$ cat src/rtl/ir_motor_ctrl.sv
// IR command byte to dual DC motor drive: input qualification, key decode,
// direction sequencing (run / brake ramp / dead time) and PWM generation.
module ir_motor_ctrl #(
  parameter int STABLE_CYCLES = 1024,
  parameter int RAMP_DIV      = 20000,
  parameter int PWM_DIV       = 4,
  parameter int DEAD_CYCLES   = 100000
) (
  input  logic       clk_in,
  input  logic       rst_n,
  input  logic [7:0] frame_db,
  output logic       cmd_valid,
  output logic       motor_l_in1,
  output logic       motor_l_in2,
  output logic       motor_r_in1,
  output logic       motor_r_in2,
  output logic       pwm_l,
  output logic       pwm_r,
  output logic [1:0] state,
  output logic [1:0] speed_level
);

  localparam int SW = $clog2(STABLE_CYCLES + 1);
  localparam int RW = $clog2(RAMP_DIV + 1);
  localparam int PW = $clog2(PWM_DIV + 1);
  localparam int DW = $clog2(DEAD_CYCLES + 1);
  localparam logic [SW-1:0] STAB_LAST = SW'(STABLE_CYCLES - 1);
  localparam logic [RW-1:0] RAMP_LAST = RW'(RAMP_DIV - 1);
  localparam logic [PW-1:0] PWM_LAST  = PW'(PWM_DIV - 1);
  localparam logic [DW-1:0] DEAD_LAST = DW'(DEAD_CYCLES - 1);

  typedef enum logic [1:0] {S_IDLE = 2'd0, S_RUN = 2'd1, S_BRAKE = 2'd2, S_DEAD = 2'd3} state_e;
  typedef enum logic [2:0] {K_NONE, K_FWD, K_REV, K_LEFT, K_RIGHT, K_STOP} key_e;

  function automatic key_e decode_key(input logic [7:0] b);
    case (b)
      8'h18:   return K_FWD;
      8'h52:   return K_REV;
      8'h08:   return K_LEFT;
      8'h5A:   return K_RIGHT;
      8'h1C:   return K_STOP;
      default: return K_NONE;
    endcase
  endfunction

  // {l_in1, l_in2, r_in1, r_in2}
  function automatic logic [3:0] pins_of(input key_e k);
    case (k)
      K_FWD:   return 4'b1010;
      K_REV:   return 4'b0101;
      K_LEFT:  return 4'b0110;
      K_RIGHT: return 4'b1001;
      default: return 4'b0000;
    endcase
  endfunction

  function automatic logic [7:0] level_duty(input logic [1:0] lvl);
    case (lvl)
      2'd0:    return 8'd64;
      2'd1:    return 8'd128;
      2'd2:    return 8'd192;
      default: return 8'd255;
    endcase
  endfunction

  function automatic logic [1:0] sat_level(input logic [1:0] lvl, input logic up, input logic dn);
    if (up && lvl != 2'd3) return lvl + 2'd1;
    if (dn && lvl != 2'd0) return lvl - 2'd1;
    return lvl;
  endfunction

  logic [7:0]    sync1_q, sync2_q, cand_q, acc_q, acc_d;
  logic [SW-1:0] stab_q, stab_d;
  logic          cmd_valid_q, cmd_valid_d;
  state_e        state_q, state_d;
  key_e          dir_cur_q, dir_cur_d, dir_pend_q, dir_pend_d;
  logic [DW-1:0] dead_q, dead_d;
  logic [1:0]    speed_q, speed_d;
  logic [7:0]    duty_q, duty_d;
  logic [RW-1:0] ramp_q, ramp_d;
  logic [PW-1:0] pdiv_q, pdiv_d;
  logic [7:0]    pcnt_q, pcnt_d;
  logic [3:0]    pins;

  key_e       cmd_key, pend_nxt;
  logic       is_motion, is_stop, ramp_tick, pwm_tick;
  logic [7:0] target;

  // stab_q is the run length of the value cand_q held; acceptance needs sync2_q to extend it
  always_comb begin
    stab_d      = (sync2_q != cand_q) ? SW'(1) : ((stab_q == '1) ? stab_q : stab_q + SW'(1));
    cmd_valid_d = (sync2_q == cand_q) && (stab_q >= STAB_LAST) && (sync2_q != acc_q);
    acc_d       = cmd_valid_d ? sync2_q : acc_q;
  end

  always_comb begin
    cmd_key    = cmd_valid_q ? decode_key(acc_q) : K_NONE;
    is_motion  = (cmd_key == K_FWD) || (cmd_key == K_REV) || (cmd_key == K_LEFT) || (cmd_key == K_RIGHT);
    is_stop    = (cmd_key == K_STOP);
    pend_nxt   = (is_motion || is_stop) ? cmd_key : dir_pend_q;
    state_d    = state_q;
    dir_cur_d  = dir_cur_q;
    dir_pend_d = dir_pend_q;
    dead_d     = dead_q;
    case (state_q)
      S_IDLE: if (is_motion) begin
        dir_cur_d = cmd_key;
        state_d   = S_RUN;
      end
      S_RUN: if ((is_motion && cmd_key != dir_cur_q) || is_stop) begin
        dir_pend_d = cmd_key;
        state_d    = S_BRAKE;
      end
      S_BRAKE: begin
        dir_pend_d = pend_nxt;
        if (duty_q == 8'd0) begin
          state_d = S_DEAD;
          dead_d  = DEAD_LAST;
        end
      end
      S_DEAD: begin
        dir_pend_d = pend_nxt;
        if (dead_q == '0) begin
          // a command landing on the expiry cycle still counts as the latest
          if (pend_nxt == K_STOP) state_d = S_IDLE;
          else begin
            dir_cur_d = pend_nxt;
            state_d   = S_RUN;
          end
        end else begin
          dead_d = dead_q - DW'(1);
        end
      end
      default: state_d = S_IDLE;
    endcase
  end

  always_comb begin
    speed_d   = sat_level(speed_q, cmd_valid_q && acc_q == 8'h46, cmd_valid_q && acc_q == 8'h15);
    ramp_tick = (ramp_q == RAMP_LAST);
    ramp_d    = ramp_tick ? '0 : ramp_q + RW'(1);
    target    = (state_q == S_RUN) ? level_duty(speed_q) : 8'd0;
    duty_d    = duty_q;
    if (ramp_tick && duty_q < target) duty_d = duty_q + 8'd1;
    else if (ramp_tick && duty_q > target) duty_d = duty_q - 8'd1;
    pwm_tick  = (pdiv_q == PWM_LAST);
    pdiv_d    = pwm_tick ? '0 : pdiv_q + PW'(1);
    pcnt_d    = pcnt_q;
    if (pwm_tick) pcnt_d = (pcnt_q == 8'd254) ? 8'd0 : pcnt_q + 8'd1;
    pins      = 4'b0000;
    if (state_q == S_RUN || state_q == S_BRAKE) pins = pins_of(dir_cur_q);
  end

  always_ff @(posedge clk_in or negedge rst_n) begin
    if (!rst_n) begin
      sync1_q     <= 8'h00;
      sync2_q     <= 8'h00;
      cand_q      <= 8'h00;
      stab_q      <= '0;
      acc_q       <= 8'h00;
      cmd_valid_q <= 1'b0;
      state_q     <= S_IDLE;
      dir_cur_q   <= K_NONE;
      dir_pend_q  <= K_NONE;
      dead_q      <= '0;
      speed_q     <= 2'd1;
      duty_q      <= 8'd0;
      ramp_q      <= '0;
      pdiv_q      <= '0;
      pcnt_q      <= 8'd0;
    end else begin
      sync1_q     <= frame_db;
      sync2_q     <= sync1_q;
      cand_q      <= sync2_q;
      stab_q      <= stab_d;
      acc_q       <= acc_d;
      cmd_valid_q <= cmd_valid_d;
      state_q     <= state_d;
      dir_cur_q   <= dir_cur_d;
      dir_pend_q  <= dir_pend_d;
      dead_q      <= dead_d;
      speed_q     <= speed_d;
      duty_q      <= duty_d;
      ramp_q      <= ramp_d;
      pdiv_q      <= pdiv_d;
      pcnt_q      <= pcnt_d;
    end
  end

  assign cmd_valid   = cmd_valid_q;
  assign state       = state_q;
  assign speed_level = speed_q;
  assign {motor_l_in1, motor_l_in2, motor_r_in1, motor_r_in2} = pins;
  assign pwm_l       = (pcnt_q < duty_q);
  assign pwm_r       = (pcnt_q < duty_q);

endmodule

$ cat config.mk
export PLATFORM = ihp-sg13g2
export DESIGN_NAME = ir_motor_ctrl
export DESIGN_NICKNAME = d
export VERILOG_FILES = /design/src/rtl/ir_motor_ctrl.sv
export SDC_FILE = /design/constraint.sdc
export NUM_CORES = 1
export LEC_CHECK = 0
export BUFFER_PORTS_ARGS = -buffer_cell sg13g2_buf_4
export CORE_UTILIZATION = 31
export DETAILED_ROUTE_END_ITERATION = 12
export GPL_ROUTABILITY_DRIVEN = 0
export PLACE_DENSITY = 0.44
export SLEW_MARGIN = 20
export SYNTH_ARGS = -nofsm -noshare
export SYNTH_HDL_FRONTEND = slang
export SYNTH_SLANG_ARGS = --single-unit
$ cat constraint.sdc
create_clock -name clk_in -period 1.8 [get_ports clk_in]
set_clock_uncertainty 0.1 [all_clocks]
set_input_delay 0.18 -clock clk_in [delete_from_list [all_inputs] [get_ports clk_in]]
set_output_delay 0.18 -clock clk_in [all_outputs]
set_load 0.02 [all_outputs]
$ cat ihp-sg13g2_excerpts/config.mk
# Some lines of ihp-sg13g2/config.mk
# A value set with ?= is a default, which the design's own settings replace.
export DONT_USE_CELLS += \
sg13g2_lgcp_1 \
sg13g2_sighold \
sg13g2_slgcp_1 \
sg13g2_dfrbp_2
export IO_PLACER_V ?= Metal2
export IO_PLACER_H ?= Metal3
export CORE_MARGIN ?= 17.5
export PLACE_DENSITY ?= 0.65
export MIN_ROUTING_LAYER    ?= Metal2
export MAX_ROUTING_LAYER    ?= Metal5
$ cat ihp-sg13g2_excerpts/tech.lef
# Some lines of ihp-sg13g2/lef/sg13g2_tech.lef
LAYER Metal1
  TYPE ROUTING ;
  DIRECTION HORIZONTAL ;
  PITCH 0.42 ;
  WIDTH 0.16 ;
END Metal1
LAYER Metal2
  TYPE ROUTING ;
  DIRECTION VERTICAL ;
  PITCH 0.48 ;
  WIDTH 0.20 ;
END Metal2
LAYER Metal3
  TYPE ROUTING ;
  DIRECTION HORIZONTAL ;
  PITCH 0.42 ;
  WIDTH 0.20 ;
END Metal3
LAYER Metal4
  TYPE ROUTING ;
  DIRECTION VERTICAL ;
  PITCH 0.48 ;
  WIDTH 0.20 ;
END Metal4
LAYER Metal5
  TYPE ROUTING ;
  DIRECTION HORIZONTAL ;
  PITCH 0.42 ;
  WIDTH 0.20 ;
END Metal5
# Some lines of ihp-sg13g2/lef/sg13g2_stdcell.lef
SITE CoreSite
  CLASS CORE ;
  SIZE 0.48 BY 3.78 ;
END CoreSite
$ cat ihp-sg13g2_excerpts/setRC.tcl
# Some lines of ihp-sg13g2/setRC.tcl
# kohm/um and pF/um, for estimates until the routed wires are extracted.
set_layer_rc -layer Metal2 -resistance 2.53519E-03 -capacitance 1.69121E-04
set_layer_rc -layer Metal3 -resistance 1.54329E-03 -capacitance 1.82832E-04
set_layer_rc -layer Metal4 -resistance 6.31424E-04 -capacitance 1.66454E-04
set_layer_rc -layer Metal5 -resistance 6.84051E-04 -capacitance 8.57431E-05
set_wire_rc -signal -resistance 2.07259E-03 -capacitance 1.73072E-04
set_wire_rc -clock -resistance 2.48603E-03 -capacitance 1.44812E-04
$ cat ihp-sg13g2_excerpts/cells.lib
/* Excerpt of the cell library that the flow read, with its values unchanged. Cells: for some kinds
   of gate, the type with the most total area after synthesis of the first run. Some cells of the
   worst setup path after layout of the first run are included. Some of that path's arcs have their
   delay table, with only the index points near the path's slews and loads. Everything else is left
   out. */
/* ihp-sg13g2/lib/sg13g2_stdcell_typ_1p20V_25C.lib */
library (sg13g2_stdcell_typ_1p20V_25C) {
  delay_model : table_lookup;
  capacitive_load_unit (1,pf);
  leakage_power_unit : "1pW";
  time_unit : "1ns";
  voltage_unit : "1V";
  input_threshold_pct_fall : 50;
  input_threshold_pct_rise : 50;
  nom_temperature : 25;
  nom_voltage : 1.2;
  output_threshold_pct_fall : 50;
  output_threshold_pct_rise : 50;
  slew_lower_threshold_pct_fall : 20;
  slew_lower_threshold_pct_rise : 20;
  slew_upper_threshold_pct_fall : 80;
  slew_upper_threshold_pct_rise : 80;
  operating_conditions (sg13g2_stdcell_typ_1p20V_25C) {
    process : 1;
    temperature : 25;
    voltage : 1.2;
  }
  lu_table_template (TIMING_DELAY_7x7ds1) {
    variable_1 : input_net_transition;
    variable_2 : total_output_net_capacitance;
  }
  cell (sg13g2_a21oi_1) {
    area : 9.072;
    pin (Y) {
      direction : "output";
      function : "!((A1*A2)+B1)";
      max_capacitance : 0.3;
      timing () {
        related_pin : "A1";
        timing_sense : negative_unate;
        timing_type : combinational;
        cell_fall (TIMING_DELAY_7x7ds1) {
          index_1 ("0.174, 0.3294");
          index_2 ("0.001, 0.0234");
          values ( \
            "0.0868663, 0.213236", \
            "0.112125, 0.271752" \
          );
        }
      }
    }
    pin (A1) {
      direction : "input";
      capacitance : 0.00301392;
    }
    pin (A2) {
      direction : "input";
      capacitance : 0.00304949;
    }
    pin (B1) {
      direction : "input";
      capacitance : 0.00287829;
    }
  }
  cell (sg13g2_buf_4) {
    area : 14.5152;
    pin (X) {
      direction : "output";
      function : "A";
      max_capacitance : 1.2;
      timing () {
        related_pin : "A";
        timing_sense : positive_unate;
        timing_type : combinational;
        cell_fall (TIMING_DELAY_7x7ds1) {
          index_1 ("0.0186, 0.0966");
          index_2 ("0.001, 0.0936, 0.156");
          values ( \
            "0.0624446, 0.126646, 0.162059", \
            "0.0998451, 0.165055, 0.200625" \
          );
        }
      }
    }
    pin (A) {
      direction : "input";
      capacitance : 0.00370215;
    }
  }
  cell (sg13g2_dfrbpq_1) {
    area : 48.9888;
    cell_leakage_power : 510.516;
    pin (Q) {
      direction : "output";
      function : "IQ";
      max_capacitance : 0.3;
    }
    pin (CLK) {
      direction : "input";
      capacitance : 0.00276968;
    }
    pin (D) {
      direction : "input";
      capacitance : 0.00141962;
    }
    pin (RESET_B) {
      direction : "input";
      capacitance : 0.00508666;
    }
    ff (IQ,IQN) {
      clear : "RESET_B'";
      clocked_on : "CLK";
      next_state : "D";
    }
  }
  cell (sg13g2_nand2_1) {
    area : 7.2576;
    cell_leakage_power : 81.2456;
    pin (Y) {
      direction : "output";
      function : "!(A*B)";
      max_capacitance : 0.3;
      timing () {
        related_pin : "A";
        timing_sense : negative_unate;
        timing_type : combinational;
        cell_fall (TIMING_DELAY_7x7ds1) {
          index_1 ("0.0966, 0.174, 0.3294");
          index_2 ("0.001, 0.0234, 0.039");
          values ( \
            "0.0529312, 0.165599, 0.230177", \
            "0.0657727, 0.201198, 0.27019", \
            "0.083334, 0.257155, 0.338092" \
          );
        }
      }
    }
    pin (A) {
      direction : "input";
      capacitance : 0.00288593;
    }
    pin (B) {
      direction : "input";
      capacitance : 0.00297812;
    }
  }
  cell (sg13g2_nor2b_1) {
    area : 9.072;
    pin (Y) {
      direction : "output";
      function : "!(A+!B_N)";
      max_capacitance : 0.3;
      timing () {
        related_pin : "B_N";
        timing_sense : positive_unate;
        timing_type : combinational;
        cell_fall (TIMING_DELAY_7x7ds1) {
          index_1 ("0.0186, 0.0966, 0.174");
          index_2 ("0.001, 0.0234");
          values ( \
            "0.0589287, 0.112919", \
            "0.0923238, 0.147495", \
            "0.113054, 0.169206" \
          );
        }
      }
    }
    pin (A) {
      direction : "input";
      capacitance : 0.00292348;
    }
    pin (B_N) {
      direction : "input";
      capacitance : 0.00226593;
    }
  }
  cell (sg13g2_o21ai_1) {
    area : 9.072;
    cell_leakage_power : 126.64;
    pin (Y) {
      direction : "output";
      function : "!((A1+A2)*B1)";
      max_capacitance : 0.3;
      timing () {
        related_pin : "A1";
        timing_sense : negative_unate;
        timing_type : combinational;
        cell_rise (TIMING_DELAY_7x7ds1) {
          index_1 ("0.0186, 0.0966, 0.174");
          index_2 ("0.001, 0.0234");
          values ( \
            "0.0668415, 0.223627", \
            "0.0953483, 0.256032", \
            "0.113884, 0.283765" \
          );
        }
      }
    }
    pin (A1) {
      direction : "input";
      capacitance : 0.00337155;
    }
    pin (A2) {
      direction : "input";
      capacitance : 0.0033406;
    }
    pin (B1) {
      direction : "input";
      capacitance : 0.00320963;
    }
  }
  cell (sg13g2_xnor2_1) {
    area : 14.5152;
    cell_leakage_power : 194.767;
    pin (Y) {
      direction : "output";
      function : "!(A^B)";
      max_capacitance : 0.3;
    }
    pin (A) {
      direction : "input";
      capacitance : 0.00562179;
    }
    pin (B) {
      direction : "input";
      capacitance : 0.00508831;
    }
  }
}
# Word level (Yosys, flattened, before mapping)
# Cells that the tools add are included.
dict set report totals {
  reg_bits 105
  input_bits 10
}
dict set report classes {
  add_sub_neg 9
  order_cmp 4
  n_eq_ne 38
  mux 36
  n_reduce_logical 30
}
# op count
set op_table {}
lappend op_table {{$mux W17} 2}
lappend op_table {{$pmux W17 S2} 1}
lappend op_table {{$mux W8} 4}
lappend op_table {{$eq A8 B5 Y1 const B} 3}
lappend op_table {{$eq A8 B7 Y1 const B} 3}
lappend op_table {{$pmux W8 S3} 1}
lappend op_table {{$mux W11} 2}
lappend op_table {{$mux W3} 7}
lappend op_table {{$logic_not A17 Y1} 1}
lappend op_table {{$sub A17 B1 Y17 const B} 1}
lappend op_table {{$add A8 B1 Y8 const B} 2}
lappend op_table {{$lt A8 B8 Y1} 2}
lappend op_table {{$mux W2} 8}
lappend op_table {{$ne A2 B2 Y1 const B} 8}
lappend op_table {{$ne A8 B8 Y1} 2}
lappend op_table {{$pmux W4 S4} 1}
lappend op_table {{$add A15 B1 Y15 const B} 1}
lappend op_table {{$eq A15 B15 Y1 const B} 1}
lappend op_table {{$eq A3 B2 Y1 const B} 5}
lappend op_table {{$mux W15} 1}
lappend op_table {{$pmux W3 S5} 1}
lappend op_table {{$eq A3 B3 Y1 const B} 4}
lappend op_table {{$pmux W3 S2} 2}
lappend op_table {{$reduce_bool A2 Y1} 6}
lappend op_table {{other kinds (26)} 48}

# Logic depth before layout (Yosys ltp)
# Gate-level depths: netlist of the first run.
dict set report logic_depth {
  depth_word 13
  ltp_mapped 10
}

# Worst setup path after synthesis of the first run
# Ideal clock, no wire load.
dict set report synth_timing {
  kind {register to register}
  from {register ramp_q[1]}
  to {register duty_q[4]}
  setup_time_ns 0.125
  t_arrival_ns 1.311
  t_required_ns 1.575
  slack_ns 0.263
  stages_incl_launch_ff 9
  synth_period_minus_slack_ns 1.537
  cell_sequence {dfrbpq_1 > and4_1 > nand2_1 > or4_1 > nor4_1 > buf_1 > mux2_1 > nor2b_1 > xnor2_1}
}
dict set report synth_via {
  elab_chain_cells 3
  elab_cells_between_ends 5
}
# item line_no
set synth_lines {}
lappend synth_lines {{start, declared} 80} ;# logic [RW-1:0] ramp_q, ramp_d;
lappend synth_lines {{start signal, assigned} 184} ;# ramp_q <= ramp_d;
lappend synth_lines {{$eq A15 B15 Y1 (*)} 140} ;# ramp_tick = (ramp_q == RAMP_LAST);
lappend synth_lines {{$logic_and A1 B1 Y1 (on tied branches)} {144, 145}}
lappend synth_lines {{$mux W8 or $reduce_bool A2 Y1 (tied branches)} -}
lappend synth_lines {{end signal, assigned} 183} ;# duty_q <= duty_d;
lappend synth_lines {{end, declared} 79} ;# logic [7:0] duty_q, duty_d;
# Mark *: on every way between the ends. The rest lies on a longest branch, timed or not.
# A chain may end at the register's enable or synchronous reset.

# Final worst setup path of the first run
dict set report layout_timing {
  from {register duty_q[3]}
  to {output port pwm_l}
}
dict set report layout_via {
  elab_chain_cells 1
}
# item line_no
set layout_lines {}
lappend layout_lines {{$lt A8 B8 Y1} 194} ;# assign pwm_l = (pcnt_q < duty_q);
lappend layout_lines {{end, declared} 17} ;# output logic pwm_l,
# Every way passes these cells.

# The excerpt's cells in the synthesized netlist of the first run
# cell count area_um2
set synth_cell_usage {}
lappend synth_cell_usage {dfrbpq_1 105 5143.8}
lappend synth_cell_usage {xnor2_1 33 479.0}
lappend synth_cell_usage {o21ai_1 51 462.7}
lappend synth_cell_usage {nand2_1 50 362.9}
lappend synth_cell_usage {a21oi_1 29 263.1}
lappend synth_cell_usage {nor2b_1 17 154.2}
lappend synth_cell_usage {{types not in the excerpt (25)} 291 2806.7}
lappend synth_cell_usage {total 576 9672.4}

# Worst setup path after layout of the first run, arc by arc
# With extracted wires. A load is pins plus wire; the timer also models wire resistance, so a delay can differ from the table's value at that load.
dict set report layout_launch {
  kind {register to output}
  launch_clock_arrival_ns 0.2918
}
# cell arc edge_in_out wire_delay_in_ns input_transition_ns fanout output_load_pF cell_delay_ns
set layout_path_arcs {}
lappend layout_path_arcs {dfrbpq_2 {CLK -> Q} {rise -> fall} 0.0000 0.0291 6 0.0249 0.2040}
lappend layout_path_arcs {nor2b_1 {B_N -> Y} {fall -> fall} 0.0007 0.0507 1 0.0047 0.0816}
lappend layout_path_arcs {o21ai_1 {A1 -> Y} {fall -> rise} 0.0000 0.0288 2 0.0087 0.1246}
lappend layout_path_arcs {nand2_1 {A -> Y} {rise -> fall} 0.0001 0.1200 1 0.0051 0.0788}
lappend layout_path_arcs {a221oi_1 {B2 -> Y} {fall -> rise} 0.0000 0.0569 2 0.0106 0.2076}
lappend layout_path_arcs {a21oi_1 {A1 -> Y} {rise -> fall} 0.0002 0.1943 1 0.0040 0.1076}
lappend layout_path_arcs {o21ai_1 {A2 -> Y} {fall -> rise} 0.0000 0.0723 1 0.0047 0.1057}
lappend layout_path_arcs {o21ai_1 {B1 -> Y} {rise -> fall} 0.0000 0.0878 2 0.0122 0.1048}
lappend layout_path_arcs {buf_4 {A -> X} {fall -> fall} 0.0002 0.0941 1 0.0228 0.1139}
dict set report layout_capture {
  t_arrival_ns 1.4219
  t_required_ns 1.5200
  slack_ns 0.0981
}

==> results of run 1 <==
[state kept, by name, indices dropped and copies added, names as in the netlist]
register	count
acc_q	8
cand_q	8
cmd_valid	1
dead_q	17
dir_cur_q	3
dir_pend_q	3
duty_q	8
pcnt_q	8
pdiv_q	3
ramp_q	15
speed_level	2
stab_q	11
state	2
sync1_q	8
sync2_q	8
[worst max path at each step]
stage | start | to
after floorplan | ramp_q[1] | duty_q[4]
after global placement | acc_q[5] | dir_cur_q[2]
after detailed placement | acc_q[5] | dir_cur_q[2]
after CTS | duty_q[3] | pwm_l
after global routing | duty_q[3] | pwm_l
final | duty_q[3] | pwm_l
[layer usage]
layer   global-route usage  up-vias
Metal5                   0        -
Metal4                   0        0
Metal3             0.08413       44
Metal2              0.1107     1830
Metal1                   -     2185
[critical path, delay by kind of cell (launching register included)]
family	cells	cell delay, ps
AOI/OAI and AO/OA	5	650
buffers and inverters	1	110
DFF	1	200
and+or+nand+nor	2	160
[report_power, final]
part / switching, mW / internal (mW)
logic: 0.0403 / 0.0352
clock network: 0.670 / 1.34
registers: 0.0101 / 3.15
[kinds of logic after synthesis]
group / count (synthesis)
AND/OR/NAND/NOR: 242
flip-flops: 105
AO/OA/AOI/OAI: 101
buffers and inverters: 68
XOR/XNOR: 53
multiplexers: 7
[layout make-up]
class	count	area, um^2	share of cell area
Multi-Input combinational cell	403	4086	0.3676
Clock inverter	7	38.10	0.003428
Sequential cell	105	5158	0.4641
Inverter	28	152.4	0.01371
Timing Repair Buffer	95	930.8	0.08374
Clock buffer	17	749.3	0.06742
[cells in the final DEF (no fill, tap or decap), drive strengths merged, types with 4 or more instances in the layout]
cell type      n
nand3         23
and2          18
a21o          10
nand4         19
and3           7
and4           4
dlygate4sd3    9
xnor2         33
a22oi          5
nor2b         17
or2            5
or4            5
nor4           9
o21ai         51
inv           35
buf          103
dfrbpq       105
nand2         50
nor3          23
xor2          20
nand2b         9
a221oi         6
mux2           7
a21oi         29
nor2          50
[metrics by stage]
step	hold slack, ps	std cells	power [mW]	setup WS, ps
after global routing	96.41	655	5.385	-95.77
after detailed placement	84.22	601	3.247	79.87
after floorplan	83.58	576	3.194	263.2
final	92.09	655	5.245	98.09
after global placement	84.30	601	3.247	83.58
after CTS	92.63	634	5.290	1.670
[timing repair]
| item | CTS | global route |
|---|---|---|
| setup buffers | 0 | 21 |
| setup endpoints to repair | 0 | 17 |
| resized for setup | 0 | 9 |
| hold endpoints to repair | 10 | 0 |
| hold buffers | 9 | 0 |
==> summary.txt, run 1 <==
STA
  • Crit path time final: 1702 ps
  • Slew Viols, Final: 0
  • Final Setup Violations: 0
  • RSZ-0062 raised after global routing: yes
  • Slew at the pin closest to its max-slew limit: between 400 and 500 ps
  • Period utilization: 0.9455
  • Max-fanout violation count: 1
  • Hold Fails Final Rpt: 0
  • TNS Setup: 0 ps
  • FMAX: 0.5876 GHz
  • Max_slew headroom: 0.8141

Synthesis
  • Largest family of logic cells by synthesized area: simple AND/OR/NAND/NOR gates
  • Area share of xor/xnor cells in the synthesized design: 0.07954
  • Synthesized Nets: 586
  • Warnings from Yosys: 1
  • Simple logic cell fraction of the synthesized area: 0.2257
  • Top FF cell, synth: dfrbpq_1
  • Multiplexer share of the synthesized area: 0.01332
  • Commonest cells post-synth: dfrbpq_1, o21ai_1, nand2_1, nor2_1, buf_1
  • Post-Synthesis Cells: between 500 and 600
  • Mapped Area: 9673 um^2
  • Area contributors post-synth: dfrbpq_1, xnor2_1, o21ai_1
  • Yosys reg bits: between 100 and 150
  • Count of cell types in the netlist: 31
  • Complex-gate fraction of the synthesized area: 0.1028
  • Synth top area share: 0.5318
  • Register area share after synthesis: 0.5318
  • Top-count cell post-synth: dfrbpq_1
  • Yosys top cell by area: dfrbpq_1
  • Post-Syn Area per Cell: 16.79 um^2

Setup path
  • Crit path kind: flip-flop to output port
  • Worst R2R Start: acc_q[5]
  • Critical Path Most Common Cell: o21ai_1
  • Worst r2r path cells: 8
  • WP data arrival: 1420 ps
  • Slack of the worst reg-to-reg path: 130 ps
  • Worst R2R End: state[0]
  • CP required: approximately 1500 ps
  • Crit Path Max Fanout: 6
  • Crit. End Element: output port
  • Crit-path cells: nor2b_1, o21ai_1, nand2_1, a221oi_1, a21oi_1, o21ai_1, o21ai_1, buf_4
  • CP Launch Type: flip-flop
  • Slowest cell delay on critical path: 210 ps
  • CP max stage cell: a221oi_1

Finish
  • Layout area overhead: 14.91%
  • Fin util: 0.3629
  • Share of cells above drive strength 1: 0.08702
  • Nets: 660
  • Diode count: 0
  • Finished layout cell area: roughly 11,000 um^2
  • Fill cells: 1,941

Worst hold path
  • Worst min-delay path class: flip-flop to flip-flop
  • Worst hold start: sync1_q[4]
  • Hold depth: 0
  • WHS Endpoint: sync2_q[4]

GRT
  • GRT overflow: 0
  • GRT Total Usage: 0.04812
  • First-pass GRT wire length: 25.31 mm
  • Initial antenna violation count: 0
  • Number of global-route vias before repair: 4,215
  • Largest net degree at the start of global routing: 17

Routing
  • Via count: 4,059
  • WL Metal2: between 8 and 9 mm
  • Metal3 routed WL: just over 7 mm
  • Metal4 Wirelength: ~180 um
  • 1st-iter DRT viols: 166
  • Top sig layer: Metal4
  • Detailed Routing Iterations Pass 1: 4
  • WL final: 15.60 mm
  • Routed wire per std cell: 23.82 um
  • Number of remaining DRC errors: 0
  • Vias per inst: 6.197
  • Detail Route Antenna Nets: 0

Clock tree
  • CTS tree: done
  • Worst-path clk slew: ~30 ps
  • H-tree depth: 4
  • Total CTS buffers: 17
  • Root buf cell: buf_8
  • CTS max path bufs: 2
  • # clock sinks: 105
  • Worst-skew pair later-pin latency: about 300 ps

Placed design
  • Post-DP HPWL: 11.48 mm
  • Area of placed instances: 9994 um^2
  • Port Buf Inserts: 20

Flow run
  • Max-cap viol count: 0

Floorplanning
  • Die width: 211.6 um
  • CORE AREA: 30,630 um^2
  • Die area: 44,790 um^2
  • I/O Pins: 21
  • Taps Inserted: 0
  • Die height: 211.6 um
  • Initial Util: 0.3158
  • Rows: 46

Pwr
  • Leakage power: 1277 nW
  • Max VDD drop: 5.829 mV
  • Pwr dens: 471.8 nW/um^2

Run status
  • Status: finished, violations left
  • Violated checks: fanout limit
Note: power is estimated with default switching activity, not from simulation.
==> run 2, diff against run 1 <==
--- a/config.mk
+++ b/config.mk
@@ -5,11 +5,12 @@
 export SDC_FILE = /design/constraint.sdc
 export NUM_CORES = 1
 export LEC_CHECK = 0
-export BUFFER_PORTS_ARGS = -buffer_cell sg13g2_buf_4
-export CORE_UTILIZATION = 31
+export CORE_UTILIZATION = 36
 export DETAILED_ROUTE_END_ITERATION = 12
+export DONT_BUFFER_PORTS = 1
 export GPL_ROUTABILITY_DRIVEN = 0
-export PLACE_DENSITY = 0.44
+export PLACE_DENSITY = 0.49
+export REMOVE_ABC_BUFFERS = 1
 export SLEW_MARGIN = 20
 export SYNTH_ARGS = -nofsm -noshare
 export SYNTH_HDL_FRONTEND = slang
==> summary.txt, run 2 (synthesized netlist as in run 1, its figures left out) <==
Pwr
  • Power consumption: around 5.2 mW
  • Pwr dens: 487.6 nW/um^2
  • Leakage power: about 1000 nW
  • Max VDD drop: 13.22 mV

Clock tree
  • CTS tree: done
  • Root buf cell: buf_8
  • # clock sinks: 105
  • CTS max path bufs: 2
  • H-tree depth: 4
  • Total CTS buffers: 17
  • Worst-path clk slew: around 30 ps
  • Worst-skew pair later-pin latency: ~310 ps

Routing
  • Routed wire per std cell: roughly 24 um
  • Detailed Routing Iterations Pass 1: 5
  • Number of remaining DRC errors: 0
  • Vias per inst: ~6.4
  • 1st-iter DRT viols: 134
  • Detail Route Antenna Nets: 0
  • WL final: around 15 mm
  • Via count: 3,935

Worst hold path
  • Hold depth: 0
  • Worst hold start: sync1_q[5]
  • Worst min-delay path class: flip-flop to flip-flop

Run status
  • Violated checks: fanout limit
  • Status: finished, violations left

STA
  • Hold Fails Final Rpt: 0
  • RSZ-0062 raised after global routing: yes
  • Crit path time final: around 1700 ps
  • Final WS setup: ~51 ps
  • Max_slew headroom: 0.7035
  • Final Setup Violations: 0
  • Slew at the pin closest to its max-slew limit: 743.4 ps
  • Slew Viols, Final: 0
  • Period utilization: 0.9715
  • Max-fanout violation count: 3
  • FMAX: 0.5718 GHz

GRT
  • First-pass GRT wire length: 24.32 mm
  • Largest net degree at the start of global routing: 106
  • GRT overflow: 0
  • GRT Total Usage: 0.05235
  • Initial antenna violation count: 0
  • Number of global-route vias before repair: 4,053

Floorplanning
  • Die area: between 30,000 and 40,000 um^2
  • CORE AREA: 25,910 um^2
  • Initial Util: 0.3733
  • Die height: between 150 and 200 um
  • I/O Pins: 21
  • Die width: 198.9 um
  • Rows: 42
  • Taps Inserted: 0

Setup path
  • Crit. End Element: output port
  • CP max stage cell: o21ai_1
  • Slowest cell delay on critical path: 250 ps
  • Worst path bufs/invs: 0
  • Worst r2r path cells: 9
  • Crit-path cells: nor2b_1, o21ai_1, nand2_1, a221oi_1, a21oi_1, o21ai_1, o21ai_1
  • Worst R2R Start: ramp_q[0]
  • CP top delay family: compound AO/OA/AOI/OAI gates
  • CP Launch Type: flip-flop
  • Critical Path Most Common Cell: o21ai_1
  • CP Launch Point: duty_q[3]
  • Crit path kind: flip-flop to output port
  • CP required: 1520 ps
  • Crit Path Max Fanout: 7
  • WP data arrival: 1470 ps
  • Crit path depth: 7

Finish
  • Max FFs per register: 17
  • Share of cells above drive strength 1: 0.05825
  • Commonest non-fill, non-tap cell in the layout: dfrbpq_1
  • Most frequent cells in the layout: dfrbpq_1, o21ai_1, nor2_1, nand2_1, buf_1
  • Diode count: 0
  • Fin cells: roughly 600
  • Reg with most FFs: dead_q
  • Nets: between 600 and 700
  • Layout area overhead: 10.99%
  • Largest registers: dead_q (17), ramp_q (15), stab_q (11)

Flow run
  • Max-cap viol count: 0

Placed design
  • DP Cell Count: ~570
  • Worst slack at placement: 90.09 ps
  • Port Buf Inserts: 0
  • Post-DP HPWL: 10.22 mm
## run 2: path summary, 6_finish.rpt
kind / slack (ps) / endpoint
setup reg to reg: 110 / duty_q[5]
max in group asynchronous: 430 / dead_q[8]
setup / recovery: 50 / pwm_l
hold / removal: 90 / sync2_q[5]
hold reg to reg: 90 / sync2_q[5]
min in group asynchronous: 930 / cand_q[4]
## run 2: area by class of cell
class | count | area, um^2
multi-input cells | 403 | 4086
clock buffers | 17 | 749.3
inverters | 28 | 152.4
repair buffers | 58 | 555.2
flip-flops and latches | 105 | 5155
clock inverters | 7 | 38.10
fillers | 1571 | 15170
## run 2: metal layers
layer	track usage	part of all wire	wire length, um	vias to the layer above
Metal4	0.0002238	0.018	275	0
Metal1	-	-	-	2119
Metal2	0.1217	0.52	7790	1760
Metal5	0	0	0	-
Metal3	0.09031	0.46	6985	56
## run 2: where the power goes
| part | total (mW) | internal, mW | switching, mW |
|---|---|---|---|
| logic | 0.0608 | 0.0247 | 0.0360 |
| clock network | 2.02 | 1.34 | 0.676 |
| registers | 3.15 | 3.14 | 0.00997 |
| total | 5.23 | 4.51 | 0.722 |
## run 2: what timing repair did
action                                  CTS  global route
gates resized for setup                   5             5
hold endpoints to repair                 80            83
hold buffers                              8             2
setup buffers                             0            16
pin swaps                                 3            11
endpoints found under the setup margin    2            14
## run 2: per-stage QoR
stage	setup TNS (ps)	utilization	cell area [um^2]	hold WS [ps]
finish	0	0.4144	10740	91.91
floorplan	-6.231	-	9371	83.58
detailed placement	0	0.3707	9605	84.22
global placement	0	0.3707	9605	83.88
global route	-208.0	0.4144	10740	96.17
CTS	0	0.4065	10530	-83.72
## run 2: worst reg2reg max path: cells and delay by family, from the launching register on
family,cells,stage delay (ps)
AOI/OAI and AO/OA,1,70
xor gates and xnor gates,1,100
buffers and inverters,2,230
DFF,1,220
and+or+nand+nor,5,830
==> run 3, diff against run 2 <==
--- a/config.mk
+++ b/config.mk
@@ -6,6 +6,7 @@
 export NUM_CORES = 1
 export LEC_CHECK = 0
 export CORE_UTILIZATION = 36
+export CTS_CLUSTER_DIAMETER = 40
 export DETAILED_ROUTE_END_ITERATION = 12
 export DONT_BUFFER_PORTS = 1
 export GPL_ROUTABILITY_DRIVEN = 0
==> constraint.sdc (replaced) <==
create_clock -name clk_in -period 1.82 [get_ports clk_in]
set_clock_uncertainty 0.1 [all_clocks]
set_input_delay 0.182 -clock clk_in [delete_from_list [all_inputs] [get_ports clk_in]]
set_output_delay 0.182 -clock clk_in [all_outputs]
set_load 0.02 [all_outputs]
==> summary.txt, run 3 (synthesized netlist as in run 1, its figures left out) <==
Run status
  • Status: finished, violations left
  • Violated checks: hold timing, fanout limit

Routing
  • Detail Route Antenna Nets: 0
  • Via count: between 3,000 and 4,000
  • WL final: between 15 and 20 mm
  • Number of remaining DRC errors: 0
  • Routed wire per std cell: 24.28 um
  • Detailed Routing Iterations Pass 1: 4
  • Vias per inst: 6.356
  • 1st-iter DRT viols: between 100 and 150

Setup path
  • CP top delay family: compound AO/OA/AOI/OAI gates
  • WP data arrival: 1490 ps
  • Crit-path cells: nor2b_2, o21ai_1, o21ai_1, a221oi_1, a21oi_1, o21ai_1, o21ai_1
  • Worst path bufs/invs: 0
  • Worst R2R Start: acc_q[1]
  • Crit Path Max Fanout: 5
  • CP Launch Point: duty_q[3]
  • Critical Path Most Common Cell: o21ai_1
  • CP required: 1540 ps
  • CP Launch Type: flip-flop
  • CP max stage cell: o21ai_1
  • Crit. End Element: output port
  • Crit path kind: flip-flop to output port
  • Slowest cell delay on critical path: about 250 ps

STA
  • FMAX: 0.5650 GHz
  • Hold Fails Final Rpt: 16
  • RSZ-0062 raised after global routing: yes
  • Max-fanout violation count: 4
  • Hold slack: -6.975 ps
  • TNS Setup: 0 ps
  • Slew Viols, Final: 0
  • Max_slew headroom: 0.7397
  • Period utilization: 0.9724
  • Crit path time final: 1770 ps
  • Slew at the pin closest to its max-slew limit: around 650 ps
  • Final WS setup: roughly 50 ps
  • Final Setup Violations: 0

Finish
  • Most frequent cells in the layout: dfrbpq_1, o21ai_1, nor2_1, nand2_1, buf_1
  • Nets: 623
  • Reg with most FFs: dead_q
  • Largest registers: dead_q (17), ramp_q (15), stab_q (11)
  • Layout area overhead: 11.54%
  • Max FFs per register: 17
  • Diode count: 0
  • Share of cells above drive strength 1: 0.05502
  • Commonest non-fill, non-tap cell in the layout: dfrbpq_1
  • Fin util: 0.4164

Flow run
  • Max-cap viol count: 0

Placed design
  • Post-DP HPWL: ~10 mm
  • Port Buf Inserts: 0
  • Worst slack at placement: 92.93 ps

Clock tree
  • CTS tree: done
  • Worst-skew pair later-pin latency: approximately 300 ps
  • Root buf cell: buf_8
  • H-tree depth: 4
  • Worst-path clk slew: 30 ps
  • Total CTS buffers: 17
  • CTS max path bufs: 2
  • # clock sinks: 105

Floorplanning
  • Die area: 39,570 um^2
  • Taps Inserted: 0
  • CORE AREA: 25,910 um^2
  • Initial Util: 0.3733
  • Die height: between 150 and 200 um
  • I/O Pins: 21
  • Die width: 198.9 um
  • Rows: between 40 and 50

GRT
  • Largest net degree at the start of global routing: 106
  • GRT overflow: 0
  • First-pass GRT wire length: 24.48 mm
  • Initial antenna violation count: 0
  • GRT Total Usage: 0.05268
  • Number of global-route vias before repair: 4,147

Pwr
  • Leakage power: 1014 nW
  • Psw: 0.7214 mW
  • Max VDD drop: ~38 mV
  • Internal power: around 4.5 mW
  • Power consumption: 5.191 mW
  • Reg power frac: 0.601
  • Sw Ratio: 0.1390
  • Pwr dens: 481.2 nW/um^2
  • Clock power share: 0.386
  • Combinational power share: 0.013

Worst hold path
  • Worst min-delay path class: primary input to async pin
==> run 3: metrics by stage <==
| stage | area (um^2) | instances |
|---|---|---|
| after floorplan | 9371 | 536 |
| after global routing | 10790 | 618 |
| after detailed placement | 9605 | 568 |
| final | 10790 | 618 |
| after CTS | 10520 | 599 |
| after global placement | 9605 | 568 |
==> run 3: cell type report <==
cell class,instances,area [um^2]
clock buffer,17,749.3
clock inverter,7,38.10
fill,1527,15120
inverter,28,152.4
multi-input combinational,403,4079
sequential,105,5151
timing repair buffer,58,618.7
==> run 3: worst paths after layout <==
kind,depth (start not counted),end,slack [ps]
worst max-delay path,7,pwm_l,50
max in group asynchronous,3,pcnt_q[3],620
worst max register to register,8,state[0],130
worst min-delay path,1,acc_q[0],-7
min in group clk_in,0,sync2_q[7],90
worst min register to register,0,sync2_q[7],90
==> run 3: power groups by stage <==
stage	Clock, mW	Sequential [mW]	Combinational, mW
finish	2.00	3.12	0.0684
global route	2.15	3.12	0.0756
CTS	2.06	3.12	0.0252
detailed placement	0	3.15	0.0148
global placement	0	3.15	0.0149
floorplan	0	3.15	0.0131
==> run 3: worst register-to-register path: stages, from the launching register on <==
cell,delay (ps)
dfrbpq_1,220
nor2_1,220
nand4_1,170
buf_2,120
a21oi_1,90
nand4_1,170
and2_2,160
a221oi_1,200
or2_1,120
==> run 3: timing repair <==
item / in CTS / in global routing
pin swaps: 2 / 8
setup buffers: 0 / 13
cloned: 0 / 0
hold buffers: 8 / 6
hold endpoints to repair: 79 / 51
endpoints found under the setup margin: 2 / 10
resized for setup: 1 / 5
==> run 3: routing by layer <==
layer   track usage  wire (um)
Metal3      0.09478       7081
Metal2       0.1169       7750
Metal4    0.0007833        174
Metal5            0          0
